File: config.mk
export PLATFORM = asap7
export DESIGN_NAME = exe_stage
export DESIGN_NICKNAME = d
export VERILOG_FILES = /design/src/rtl/exe_stage.sv
export SDC_FILE = /design/constraint.sdc
export NUM_CORES = 1
export LEC_CHECK = 0
export BUFFER_PORTS_ARGS = -buffer_cell BUFx4_ASAP7_75t_R
export CAP_MARGIN = 20
export CORE_MARGIN = 1
export CORE_UTILIZATION = 25
export CORNER = BC
export CTS_CLUSTER_SIZE = 24
export DETAILED_ROUTE_END_ITERATION = 10
export PLACE_DENSITY = 0.48
export SETUP_SLACK_MARGIN = 20.0
export SLEW_MARGIN = 15
export SYNTH_ARGS = -nofsm -noshare
export SYNTH_HDL_FRONTEND = slang
export SYNTH_SLANG_ARGS = --single-unit
File: constraint.sdc
# times in ps, capacitances in fF
create_clock -name clk -period 340 [get_ports clk]
set_input_delay 17 -clock clk [delete_from_list [all_inputs] [get_ports clk]]
set_output_delay 17 -clock clk [all_outputs]
set_load 1 [all_outputs]
File: src/rtl/exe_stage.sv
// Execute stage of the 4-register 8-bit teaching CPU: valid/allowin pipeline register plus ALU.
// Define ES_MUL_EN to build the iterative 8-cycle shift-and-add multiplier; otherwise op 0001 acts as NOP.
module exe_stage #(
    parameter int DATA_W   = 8,
    parameter int PC_W     = 8,
    parameter int DS_BUS_W = 4 + 2*DATA_W + PC_W,
    parameter int ES_BUS_W = 1 + DATA_W + PC_W
) (
    input  logic                clk,
    input  logic                resetn,
    input  logic                ds_to_es_valid,
    input  logic [DS_BUS_W-1:0] ds_to_es_bus,
    output logic                es_allowin,
    output logic                es_to_ws_valid,
    output logic [ES_BUS_W-1:0] es_to_ws_bus,
    input  logic                ws_allowin,
    output logic                es_illegal
);
    localparam logic [3:0] OP_ADD = 4'b1000;
    localparam logic [3:0] OP_SUB = 4'b0100;
    localparam logic [3:0] OP_AND = 4'b0010;
    localparam logic [3:0] OP_MUL = 4'b0001;
    localparam logic [3:0] OP_NOP = 4'b0000;

    logic                es_valid_q, es_valid_d;
    logic [DS_BUS_W-1:0] bus_q, bus_d;
    logic [3:0]          op;
    logic [DATA_W-1:0]   rx, ry, res;
    logic [PC_W-1:0]     pc;
    logic                res_flag, op_illegal, es_ready_go, accept, handoff;

    // Single-cycle ops; returns {flag, result}. The 9-bit sum/difference top bit is carry/borrow.
    function automatic logic [DATA_W:0] alu(input logic [3:0] f_op,
                                            input logic [DATA_W-1:0] a,
                                            input logic [DATA_W-1:0] b);
        logic [DATA_W:0] r;
        case (f_op)
            OP_ADD:  r = {1'b0, a} + {1'b0, b};
            OP_SUB:  r = {1'b0, a} - {1'b0, b};
            OP_AND:  r = {1'b0, a & b};
            default: r = '0;
        endcase
        return r;
    endfunction

    assign op = bus_q[DS_BUS_W-1 -: 4];
    assign ry = bus_q[PC_W+DATA_W +: DATA_W];
    assign rx = bus_q[PC_W +: DATA_W];
    assign pc = bus_q[PC_W-1:0];

    always_comb begin
        op_illegal = 1'b1;
        case (op)
            OP_ADD, OP_SUB, OP_AND, OP_MUL, OP_NOP: op_illegal = 1'b0;
            default:                                op_illegal = 1'b1;
        endcase
    end

`ifdef ES_MUL_EN
    localparam int                CNT_W    = $clog2(DATA_W);
    localparam logic [CNT_W-1:0]  CNT_LAST = CNT_W'(DATA_W - 1);

    typedef enum logic [1:0] {IDLE, MUL_RUN, MUL_DONE} state_t;

    state_t              state_q, state_d;
    logic [CNT_W-1:0]    cnt_q, cnt_d;
    logic [2*DATA_W-1:0] acc_q, acc_d;
    logic                is_mul;

    assign is_mul      = (op == OP_MUL);
    assign es_ready_go = !is_mul || (state_q == MUL_DONE);

    // A new accept always restarts the FSM; only a MUL enters MUL_RUN.
    always_comb begin
        state_d = state_q;
        cnt_d   = cnt_q;
        acc_d   = acc_q;
        if (accept) begin
            state_d = (ds_to_es_bus[DS_BUS_W-1 -: 4] == OP_MUL) ? MUL_RUN : IDLE;
            cnt_d   = '0;
            acc_d   = '0;
        end else begin
            case (state_q)
                MUL_RUN: begin
                    if (ry[cnt_q])
                        acc_d = acc_q + ({{DATA_W{1'b0}}, rx} << cnt_q);
                    cnt_d = cnt_q + CNT_W'(1);
                    if (cnt_q == CNT_LAST)
                        state_d = MUL_DONE;
                end
                MUL_DONE: if (ws_allowin) state_d = IDLE;
                default: ;
            endcase
        end
    end

    always_ff @(posedge clk or negedge resetn) begin
        if (!resetn) begin
            state_q <= IDLE;
            cnt_q   <= '0;
            acc_q   <= '0;
        end else begin
            state_q <= state_d;
            cnt_q   <= cnt_d;
            acc_q   <= acc_d;
        end
    end
`else
    assign es_ready_go = 1'b1;
`endif

    always_comb begin
        {res_flag, res} = alu(op, rx, ry);
`ifdef ES_MUL_EN
        if (is_mul) begin
            res      = acc_q[DATA_W-1:0];
            res_flag = |acc_q[2*DATA_W-1:DATA_W];
        end
`endif
    end

    assign es_allowin     = !es_valid_q || (es_ready_go && ws_allowin);
    assign es_to_ws_valid = es_valid_q && es_ready_go;
    assign accept         = ds_to_es_valid && es_allowin;
    assign handoff        = es_to_ws_valid && ws_allowin;
    assign es_to_ws_bus   = es_to_ws_valid ? {res_flag, res, pc} : '0;
    assign es_illegal     = es_valid_q && op_illegal;

    always_comb begin
        es_valid_d = es_valid_q;
        bus_d      = bus_q;
        if (accept) begin
            es_valid_d = 1'b1;
            bus_d      = ds_to_es_bus;
        end else if (handoff) begin
            es_valid_d = 1'b0;
        end
    end

    // Pipeline register boundary: decode -> execute.
    always_ff @(posedge clk or negedge resetn) begin
        if (!resetn) begin
            es_valid_q <= 1'b0;
            bus_q      <= '0;
        end else begin
            es_valid_q <= es_valid_d;
            bus_q      <= bus_d;
        end
    end
endmodule
Word-level counts from Yosys, hierarchy flattened --
Index checks and enable logic that the tools add are counted.
Storage, ports and cells: flip-flop bits (word level) 29, bits in latches 0, memory bits (writable) 0, ROM bits 0, input port bits 32, output and inout bits 20, memories 0
Cells by class: $add $sub $neg 2, multipliers 0, div/mod/pow operators 0, $lt $le $gt $ge 0, equality and inequality tests 4, shift-type cells 0, multiplexer cells 5, bitwise logic cells 1, reductions and logical operators 8
Operators by type and width (number):
- 9-bit one-hot mux with 3 select lines | 1
- 17-bit two-way mux | 1
- 8-bit by 8-bit adder with 9-bit output | 1
- 8-bit by 8-bit subtractor with 9-bit output | 1
- 8-bit AND | 1
- 5-bit OR reduction | 1
- 4-bit by 1-bit == test with 1-bit output, second input constant | 1
- 4-bit by 2-bit == test with 1-bit output, second input constant | 1
- 4-bit by 3-bit == test with 1-bit output, second input constant | 1
- 4-bit == test, second input constant | 1
- 4-bit logical NOT | 1
- 1-bit logical AND | 3
- 1-bit two-way mux | 3
- 2-bit nonzero test | 1
- 1-bit logical NOT | 1
- 1-bit logical OR | 1

Depth between registers and ports, before layout --
Gate-level depths: netlist (run 1).
word-level depth 4, gate-level depth with buffers 10

Worst setup path before layout (run 1) --
Ideal clock, no wire load.
path type reg-to-output, start reg bus_q[25], end out es_to_ws_bus[15], arrival 274.2 ps, required time 323.0 ps, path slack 48.8 ps, cell stages (with the launch flop) 10, path buffers 0, path through DFFASRHQNx1 > AND2x4 > AO32x1 > XOR2x2 > XNOR2x2 > AO32x2 > AO222x2 > AO21x2 > AND4x1 > OR3x2
On the way: cells in the longest elaborated chain, start to end 3
Ends and longest elaborated chain:
- from (decl) | line 26 | logic [DS_BUS_W-1:0] bus_q, bus_d;
- from (signal assigned) | line 147 | bus_q <= bus_d;
- 4-bit by 2-bit == test with 1-bit output, or another cell as far along | line 37 | case (f_op)
- 9-bit one-hot mux with 3 select lines * | line 37
- 17-bit two-way mux * | line 126 | assign es_to_ws_bus = es_to_ws_valid ? {res_flag, res, pc} : '0;
- to (decl) | line 15 | output logic [ES_BUS_W-1:0] es_to_ws_bus,
Mark *: on every way between the ends. The rest lies on a longest branch, timed or not.

Worst setup path after layout (run 1) --
Same ends and word-level chain as after synthesis.

==> results of run 1 <==
[routing by layer]
| layer | vias to the layer above | share of wire, % | GRT usage (%) |
|---|---|---|---|
| M1 | 1025 | - | - |
| M2 | 1344 | 42 | 11.1 |
| M3 | 97 | 46 | 9.33 |
| M4 | 25 | 7.9 | 2.12 |
| M5 | 0 | 3.7 | 1.57 |
| M6 | 0 | 0 | 0 |
| M7 | - | 0 | 0 |
[area by class of cell]
cell class	count	area, um^2	share of cell area [%]
Clock buffer	8	1.09	2.43
Inverter	21	1.01	2.24
Multi-Input combinational cell	168	18.3	40.6
Sequential cell	29	11.0	24.5
Tap cell	82	2.39	5.32
Tie cell	29	1.27	2.82
Timing Repair Buffer	109	9.93	22.1
[cells in the mapped netlist (3+ instances only)]
cell type / count / area, um^2
AND2x2: 5 / 0.437
AND3x1: 12 / 1.05
AO21x1: 35 / 3.06
AO32x1: 3 / 0.350
AOI21x1: 4 / 0.467
BUFx2: 13 / 0.948
DFFASRHQNx1: 29 / 11.0
INVx1: 18 / 0.787
MAJx2: 3 / 0.394
NAND2x1: 4 / 0.350
NOR2x1: 41 / 3.59
OA211x2: 3 / 0.350
OAI21x1: 3 / 0.350
OAI22x1: 4 / 0.583
OR2x2: 4 / 0.350
OR3x1: 8 / 0.700
XNOR2x2: 13 / 2.08
XOR2x2: 3 / 0.481
[worst paths after layout]
check	start	to	slack, ps	depth (start not counted)
worst max-delay path	bus_q[25]$_DFFE_PN0P_	es_to_ws_bus[15]	-7	11
worst min-delay path	ds_to_es_bus[13]	bus_q[13]$_DFFE_PN0P_	5	3
worst max register to register	es_valid_q$_DFFE_PN0P_	bus_q[12]$_DFFE_PN0P_	109	5
worst min register to register	bus_q[6]$_DFFE_PN0P_	bus_q[6]$_DFFE_PN0P_	55	2
max in group asynchronous	resetn	bus_q[21]$_DFFE_PN0P_	277	5
min in group asynchronous	resetn	bus_q[8]$_DFFE_PN0P_	10	4
[worst reg2reg max path, stage by stage (launching register included)]
cell	delay (ps)
DFFASRHQNx1	79
OR2x2	33
AND2x2	45
BUFx6f	36
NOR2x1	17
AO21x1	17
[kinds of logic after synthesis]
| logic type | Yosys count |
|---|---|
| other | 1 |
| and+or+nand+nor | 84 |
| DFF | 29 |
| adders and majority gates | 3 |
| buffers and inverters | 38 |
| AOI/OAI and AO/OA | 64 |
| xor gates and xnor gates | 17 |
[through the flow]
stage | TNS [ps] | utilization (%) | setup WS (ps) | cell area, um^2 | instances
CTS | -11.8 | 35.7 | -10.6 | 43.9 | 436
floorplan | 0 | - | 48.8 | 32.6 | 264
finish | -17.1 | 36.5 | -6.92 | 44.9 | 446
global placement | 0 | 31.9 | 24.5 | 39.3 | 385
detailed placement | 0 | 31.9 | 23.1 | 39.3 | 385
global route | -46.7 | 36.5 | -14.7 | 44.9 | 446
[report_power, final]
part / internal [mW] / switching [mW] / total [mW]
combinational: 0.182 / 0.130 / 0.313
clock: 0.0810 / 0.0467 / 0.128
sequential: 0.125 / 0.0281 / 0.153
total: 0.388 / 0.205 / 0.593
[repair_timing]
action | in CTS | in global routing
hold buffers | 34 | 0
setup buffers | 9 | 10
endpoints found under the hold margin | 58 | 0
setup endpoints to repair | 5 | 6
pin swaps | 14 | 8
resized for setup | 8 | 2
cloned | 0 | 0
[flip-flops by register name (all words and copies together), names as in the netlist]
signal      flops
es_valid_q      1
bus_q          28
==> out/metrics.yaml, run 1 <==
place:
  gp_congestion: 0.528
  hpwl_um: 518
  io_buffers: 51
global_routing:
  grt_usage_pct: 4.91
  overflow: 0
  grt_pass1_vias: 2433
  grt_pass1_wl_mm: 1.13
  grt_max_degree: 33
clock_network:
  cts_tree: "built"
  cts_sinks: 29
  cts_inserted_buffers: 5
  htreeDepth: 2
  clock_latency_ps: 40
  clkSlewWorstSetupHoldPaths_ps: 15
  clockRootBuffer: "BUFx4"
  clock_path_buffers: 2
timing:
  fmax_mhz: 2880
  finalHoldViolCount: 0
  finalSetupViolCount: 3
  rsz0062_at_grt: "yes"
  fin_skew_ps: 1.42
  finalCriticalPeriod_ps: 347
  relSlewSlack_pct: 70.7
  timing.hold.ws_ps: 5.31
  setup_slack_ps: -6.92
  min_period_over_period_pct: 102
  worst_pin_slew_ps: 93.7
  slew_viol_final: 0
yosys:
  synthCells: 236
  synth_xor_area_share_pct: 8.74
  synth_fa_ha_area_share_pct: 1.25
  ys_seq_area_share_pct: 35.0
  yosys.area_share.simple_pct: 24.5
  syn_area_per_cell_um2: 0.133
  synthDistinctLibCells: 43
  async_flop_share_pct: 100
  synth_warnings: 1
  synth_seq_cells: 29
  synth_comb_area_leader: "simple AND/OR/NAND/NOR gates"
  ys.flop_type: "DFFASRHQNx1"
  synth_area_um2: 31.4
  synth_compound_area_share_pct: 22.7
job:
  maxCapViolations: 0
route:
  first_pass_iters: 4
  dr_total_vias: 2491
  avgViaCountPerCell: 5.59
  ant_nets: 0
  first_iter_violations: 49
  drc: 0
  wl_um: 694
  wl_m3_um: 318
  wl_m4_um: 55
  wire_per_inst_um: 1.56
  m2_length_um: 293
run_status:
  violations: "setup timing"
  outcome: "finished with violations"
pwr:
  total_power_uw: 593
  leakage_nw: 24.7
  vdd_ir_drop_max_uv: 3810
  p_per_area_mw_per_mm2: 13200
setup_path:
  cpPeakStageDelay_ps: 45
  worstPathArrival_ps: 330
  path_buf_inv: 3
  slowest_stage: "DFFASRHQNx1"
  crit_required_ps: 323
  crit_path_end_kind: "primary output"
  path_class: "register to primary output"
  start_kind: "register"
  critPathMaxFanout: 5
  critPathTopFamily: "compound AO/OA/AOI/OAI gates"
  path_cells: "BUFx3 -> INVx4 -> OR4x1 -> OA211x2 -> OR5x1 -> AO32x2 -> AO222x2 -> AO21x2 -> AND4x1 -> OR3x2 -> BUFx6f"
floorplanning:
  rows: 41
  initial_core_util_pct: 25.5
  ioPinCount: 52
  die_area_um2: 174
  die_y_um: 13.2
  core_area_um2: 123
  die_w_um: 13.2
layout:
  n_fill_cell: 664
  final_cell_mix: "BUFx4 (52), NOR2x1 (41), AO21x1 (34), BUFx2 (34)"
  fin_nets: 395
  drive_above_1_share_pct: 45.3
  syn2layout_area_growth_pct: 43.2
  layout_commonest_cell: "BUFx4"
  antenna_cells: 0
worst_hold_path:
  hp-class: "primary input to register"
Note: power is estimated with default switching activity, not from simulation.
==> inputs of run 2 (changes only) <==
==> constraint.sdc (replaced) <==
# times in ps, capacitances in fF
create_clock -name clk -period 340 [get_ports clk]
set_input_delay 17 -clock clk [delete_from_list [all_inputs] [get_ports clk]]
set_output_delay 17 -clock clk [all_outputs]
set_load 10 [all_outputs]
==> out/metrics.yaml, run 2 (same netlist as run 1, synthesis figures left out) <==
run_status:
  outcome: "finished with violations"
  violations: "setup timing"
layout:
  final_cell_mix: "BUFx4 (49), NOR2x1 (41), AO21x1 (35), BUFx2 (34)"
  fin_nets: 392  # -0.76%
  syn2layout_area_growth_pct: 41.6
  layout_commonest_cell: "BUFx4"
  largest_reg_flops: 28  # unchanged
  regMostFlops: "bus_q"
  reg_top3: "bus_q x28, es_valid_q x1"
  fin_area_um2: 44.4  # -1.1%
  drive_above_1_share_pct: 44.7  # -0.61 points
  antenna_cells: 0  # unchanged
setup_path:
  critPathMaxFanout: 6  # +1
  path_cells: "INVx3 -> OR4x1 -> OA211x2 -> OR5x1 -> AO32x2 -> AO222x2 -> AO21x2 -> AND4x1 -> OR3x2 -> BUFx6f"
  path_class: "register to primary output"
  worstPathArrival_ps: 332  # +2 ps
  start_kind: "register"
  crit_required_ps: 323  # about the same
  cpPeakStageDelay_ps: 58  # +13 ps
  slowest_stage: "DFFASRHQNx1"
  crit_path_end_kind: "primary output"
job:
  maxCapViolations: 0  # unchanged
place:
  gp_congestion: 0.545  # +3.1%
  hpwl_um: 503  # -2.9%
  dpl_cell_area_um2: 39.6  # +0.67%
  io_buffers: 51  # unchanged
global_routing:
  grt_usage_pct: 4.87  # -0.039 points
  grt_pass1_wl_mm: 1.13  # -0.18%
  overflow: 0  # unchanged
  grt_pass1_vias: 2466  # +1.4%
  grt_max_degree: 57  # +73%
timing:
  min_period_over_period_pct: 103  # +0.56 points
  setup_slack_ps: -8.81  # -1.89 ps
  finalCriticalPeriod_ps: 349  # +1.89 ps
  worst_pin_slew_ps: 92.9  # -0.776 ps
  fmax_mhz: 2870  # -0.54%
  slew_viol_final: 0  # unchanged
  fin_skew_ps: 1.30  # -0.112 ps
  finalHoldViolCount: 0  # unchanged
  rsz0062_at_grt: "yes"
  relSlewSlack_pct: 71.0  # +0.24 points
  finalSetupViolCount: 3  # unchanged
  timing.hold.ws_ps: 1.87  # -3.44 ps
route:
  drc: 0  # unchanged
  ant_nets: 0  # unchanged
  dr_total_vias: 2463  # -1.1%
  first_iter_violations: 55  # +12%
  first_pass_iters: 2  # -2
  wire_per_inst_um: 1.51  # -3.2%
  avgViaCountPerCell: 5.57  # -0.23%
  wl_um: 666  # -4.0%
pwr:
  p_per_area_mw_per_mm2: 13600  # +3.0%
  vdd_ir_drop_max_uv: 3730  # -2.1%
  leakage_nw: 24.4  # -1.2%
clock_network:
  clockRootBuffer: "BUFx4"
  cts_sinks: 29  # unchanged
  clkSlewWorstSetupHoldPaths_ps: 14  # about the same
  clock_path_buffers: 2  # unchanged
  cts_tree: "built"
  clock_latency_ps: 39  # about the same
  cts_inserted_buffers: 5  # unchanged
  htreeDepth: 2  # unchanged
floorplanning:
  die_w_um: 13.2  # unchanged
  rows: 41  # unchanged
  ioPinCount: 52  # unchanged
  die_area_um2: 174  # unchanged
  die_y_um: 13.2  # unchanged
  core_area_um2: 123  # unchanged
  initial_core_util_pct: 25.5  # unchanged
worst_hold_path:
  hp-class: "primary input to async pin"
==> run 2: cell types whose count changed in the layout (fill, tap and decap cells not counted), sizes merged <==
cell | before | now
BUF | 117 | 113
==> run 2: what timing repair did <==
item,4_1_cts,5_1_grt
pin swaps,15,11
hold endpoints to repair,58,0
hold buffers,33,0
setup buffers,10,4
setup endpoints to repair,6,6
gates resized for setup,12,5
==> run 2: power breakdown <==
group / switching [mW] / internal (mW) / total (mW)
Combinational: 0.175 / 0.186 / 0.360
Clock: 0.0417 / 0.0520 / 0.0937
Sequential: 0.0252 / 0.125 / 0.150
Total: 0.242 / 0.363 / 0.604
==> run 2: routing by layer <==
layer / GRT usage [%] / part of all wire [%] / wire length [um] / up-vias
M4: 2.19 / 8.9 / 59 / 24
M7: 0 / 0 / 0 / -
M3: 9.21 / 44 / 293 / 90
M2: 10.9 / 43 / 286 / 1333
M5: 1.73 / 3.9 / 26 / 0
M6: 0 / 0 / 0 / 0
M1: - / - / - / 1016
==> run 2: final timing paths <==
| check | startpoint | endpoint | slack, ps | cells past startpoint |
|---|---|---|---|---|
| setup / recovery | bus_q[27]$_DFFE_PN0P_ | es_to_ws_bus[15] | -9 | 10 |
| hold / removal | resetn | bus_q[8]$_DFFE_PN0P_ | 2 | 3 |
| setup reg to reg | es_valid_q$_DFFE_PN0P_ | bus_q[12]$_DFFE_PN0P_ | 139 | 6 |
| hold reg to reg | bus_q[6]$_DFFE_PN0P_ | bus_q[6]$_DFFE_PN0P_ | 55 | 2 |
| max in group asynchronous | resetn | bus_q[14]$_DFFE_PN0P_ | 290 | 4 |
| min in group clk | ds_to_es_bus[13] | bus_q[13]$_DFFE_PN0P_ | 6 | 3 |
==> run 2: through the flow <==
step                utilization [%]  std cells  setup WS, ps  power, mW  TNS [ps]
floorplan                         -        264          34.4      0.422         0
global placement               32.1        388          17.4      0.474         0
detailed placement             32.1        388          16.8      0.474         0
CTS                            35.7        438         -10.6      0.600     -13.3
global route                   36.1        442         -17.4      0.628     -43.4
finish                         36.1        442         -8.81      0.604     -11.0
==> run 2: final cells by class <==
| cell class | instances | area (um^2) |
|---|---|---|
| fillers | 641 | 78.7 |
| inverters | 21 | 1.02 |
| well taps | 82 | 2.39 |
| repair buffers | 106 | 9.87 |
| clock buffers | 7 | 0.758 |
| multi-input cells | 168 | 18.1 |
| flip-flops and latches | 29 | 11.0 |
| tie cells | 29 | 1.27 |
==> run 2: critical path, delay by kind of cell, from the launching register on <==
kind / cells / cell delay (ps)
and+or+nand+nor: 4 / 97
DFF: 1 / 58
AOI/OAI and AO/OA: 4 / 111
buffers and inverters: 2 / 24
==> inputs of run 3 (changes only) <==
Settings changed: CORE_UTILIZATION 25 to 40, PLACE_DENSITY 0.48 to 0.66.
==> out/metrics.yaml, run 3 (same netlist as run 1, synthesis figures left out) <==
setup_path:
  cpPeakStageDelay_ps: 57  # about the same
  path_cells: "AND2x4 -> AO32x1 -> AND3x1 -> OR5x1 -> AO32x2 -> AO222x2 -> AO21x2 -> AND4x1 -> OR3x2 -> BUFx6f"
  path_buf_inv: 1  # -1
  crit_path_end_kind: "primary output"
  critPathTopFamily: "compound AO/OA/AOI/OAI gates"
  critPathMaxFanout: 5  # -1
  path_class: "register to primary output"
  start_kind: "register"
  crit_required_ps: 323  # about the same
  worstPathArrival_ps: 332  # about the same
  slowest_stage: "DFFASRHQNx1"
timing:
  rsz0062_at_grt: "yes"
  fmax_mhz: 2870  # about the same
  setup_slack_ps: -9.00  # -0.191 ps
  worst_pin_slew_ps: 106  # +13.3 ps
  relSlewSlack_pct: 66.8  # -4.2 points
  finalSetupViolCount: 2  # -1
  timing.hold.ws_ps: 7.24  # +5.37 ps
  finalCriticalPeriod_ps: 349  # +0.191 ps
  fin_skew_ps: 2.59  # +1.29 ps
  finalHoldViolCount: 0  # unchanged
  fin_tns_setup_ps: -9.19  # +1.82 ps
  min_period_over_period_pct: 103  # about the same
  slew_viol_final: 0  # unchanged
clock_network:
  clock_latency_ps: 36  # -3 ps
  clockRootBuffer: "BUFx2"
  clkSlewWorstSetupHoldPaths_ps: 22  # +8 ps
  clock_path_buffers: 2  # unchanged
  cts_inserted_buffers: 5  # unchanged
  cts_tree: "built"
  cts_sinks: 29  # unchanged
  htreeDepth: 2  # unchanged
floorplanning:
  die_w_um: 10.9  # -18%
  initial_core_util_pct: 41.3  # +16 points
  rows: 32  # -22%
  die_area_um2: 118  # -32%
  ioPinCount: 52  # unchanged
  core_area_um2: 76.0  # -38%
  die_y_um: 10.9  # -18%
layout:
  antenna_cells: 0  # unchanged
  layout_commonest_cell: "BUFx4"
  regMostFlops: "bus_q"
  final_cell_mix: "BUFx4 (45), NOR2x1 (41), BUFx2 (39), AO21x1 (34)"
  reg_top3: "bus_q x28, es_valid_q x1"
  drive_above_1_share_pct: 45.0  # +0.28 points
  syn2layout_area_growth_pct: 40.1
  final_util_pct: 57.8  # +22 points
  largest_reg_flops: 28  # unchanged
  fin_nets: 391  # -0.26%
place:
  hpwl_um: 472  # -6.2%
  gp_congestion: 0.542  # -0.57%
  io_buffers: 51  # unchanged
route:
  avgViaCountPerCell: 5.98  # +7.3%
  first_iter_violations: 43  # -22%
  ant_nets: 0  # unchanged
  wire_per_inst_um: 1.50  # -0.61%
  first_pass_iters: 3  # +1
  wl_um: 635  # -4.7%
  drc: 0  # unchanged
  dr_total_vias: 2535  # +2.9%
job:
  maxCapViolations: 0  # unchanged
global_routing:
  overflow: 0  # unchanged
  grt_max_degree: 33  # -42%
  grt_pass1_wl_mm: 1.08  # -4.3%
  grt_pass1_vias: 2480  # +0.57%
  grt_usage_pct: 6.78  # +1.9 points
pwr:
  vdd_ir_drop_max_uv: 4100  # +10%
  leakage_nw: 24.5  # +0.36%
  p_per_area_mw_per_mm2: 14100  # +3.6%
run_status:
  violations: "setup timing"
  outcome: "finished with violations"
worst_hold_path:
  hp-class: "primary input to register"
==> run 3: changes by cell type in the layout (fill, tap and decap cells not counted) <==
| cell | change |
|---|---|
| BUFx2 | +5 |
| BUFx4 | -4 |
| BUFx12 | +2 |
| AO21x1 | -1 |
| AO21x2 | +1 |
| BUFx3 | -1 |
| BUFx4f | -1 |
| BUFx8 | -1 |
==> run 3: timing repair <==
item | in CTS | in global routing
hold buffers | 33 | 0
resized for setup | 12 | 5
setup buffers | 10 | 5
endpoints found under the setup margin | 6 | 6
pin swaps | 17 | 13
endpoints found under the hold margin | 58 | 0
==> run 3: layer usage <==
| layer | track usage (%) | up-vias | wire (um) |
|---|---|---|---|
| M1 | - | 1016 | - |
| M2 | 14.9 | 1369 | 254 |
| M3 | 13.1 | 123 | 296 |
| M4 | 2.77 | 27 | 55 |
| M5 | 2.47 | 0 | 28 |
| M6 | 0 | 0 | 0 |
| M7 | 0 | - | 0 |
==> run 3: worst paths after layout <==
check                                  startpoint                    end  slack (ps)  cells past startpoint
min in group asynchronous                  resetn   bus_q[9]$_DFFE_PN0P_           8                      3
min reg2reg                  bus_q[5]$_DFFE_PN0P_   bus_q[5]$_DFFE_PN0P_          54                      2
max reg2reg                es_valid_q$_DFFE_PN0P_  bus_q[17]$_DFFE_PN0P_          93                      5
max in group asynchronous                  resetn  bus_q[18]$_DFFE_PN0P_         293                      4
min                               ds_to_es_bus[5]   bus_q[5]$_DFFE_PN0P_           7                      3
max                         bus_q[25]$_DFFE_PN0P_       es_to_ws_bus[15]          -9                     10
==> run 3: through the flow <==
step / power (mW) / worst slack (ps) / cells / cell area (um^2)
floorplan: 0.422 / 34.4 / 264 / 32.6
global placement: 0.470 / 18.7 / 368 / 38.9
detailed placement: 0.472 / 16.4 / 368 / 38.9
CTS: 0.609 / -8.34 / 419 / 43.4
global route: 0.639 / -15.8 / 424 / 44.0
finish: 0.620 / -9.00 / 424 / 44.0
==> run 3: report_power, final <==
group | internal (mW) | total, mW | switching, mW
registers | 0.124 | 0.152 | 0.0276
clock network | 0.0629 | 0.108 | 0.0455
logic | 0.187 | 0.359 | 0.173
total | 0.374 | 0.620 | 0.246
==> run 3: final cells by class <==
type | instances | area (um^2)
fillers | 421 | 32.1
multi-input cells | 168 | 18.2
flip-flops and latches | 29 | 11.0
repair buffers | 105 | 9.77
well taps | 64 | 1.87
tie cells | 29 | 1.27
inverters | 21 | 1.02
clock buffers | 8 | 0.904
==> run 3: worst reg2reg max path, stage delays in order, from the launching register on <==
cell and delay [ps]:
DFFASRHQNx1 80, OR2x2 31, AND2x2 50, BUFx6f 45, NOR2x1 15, AO21x1 13
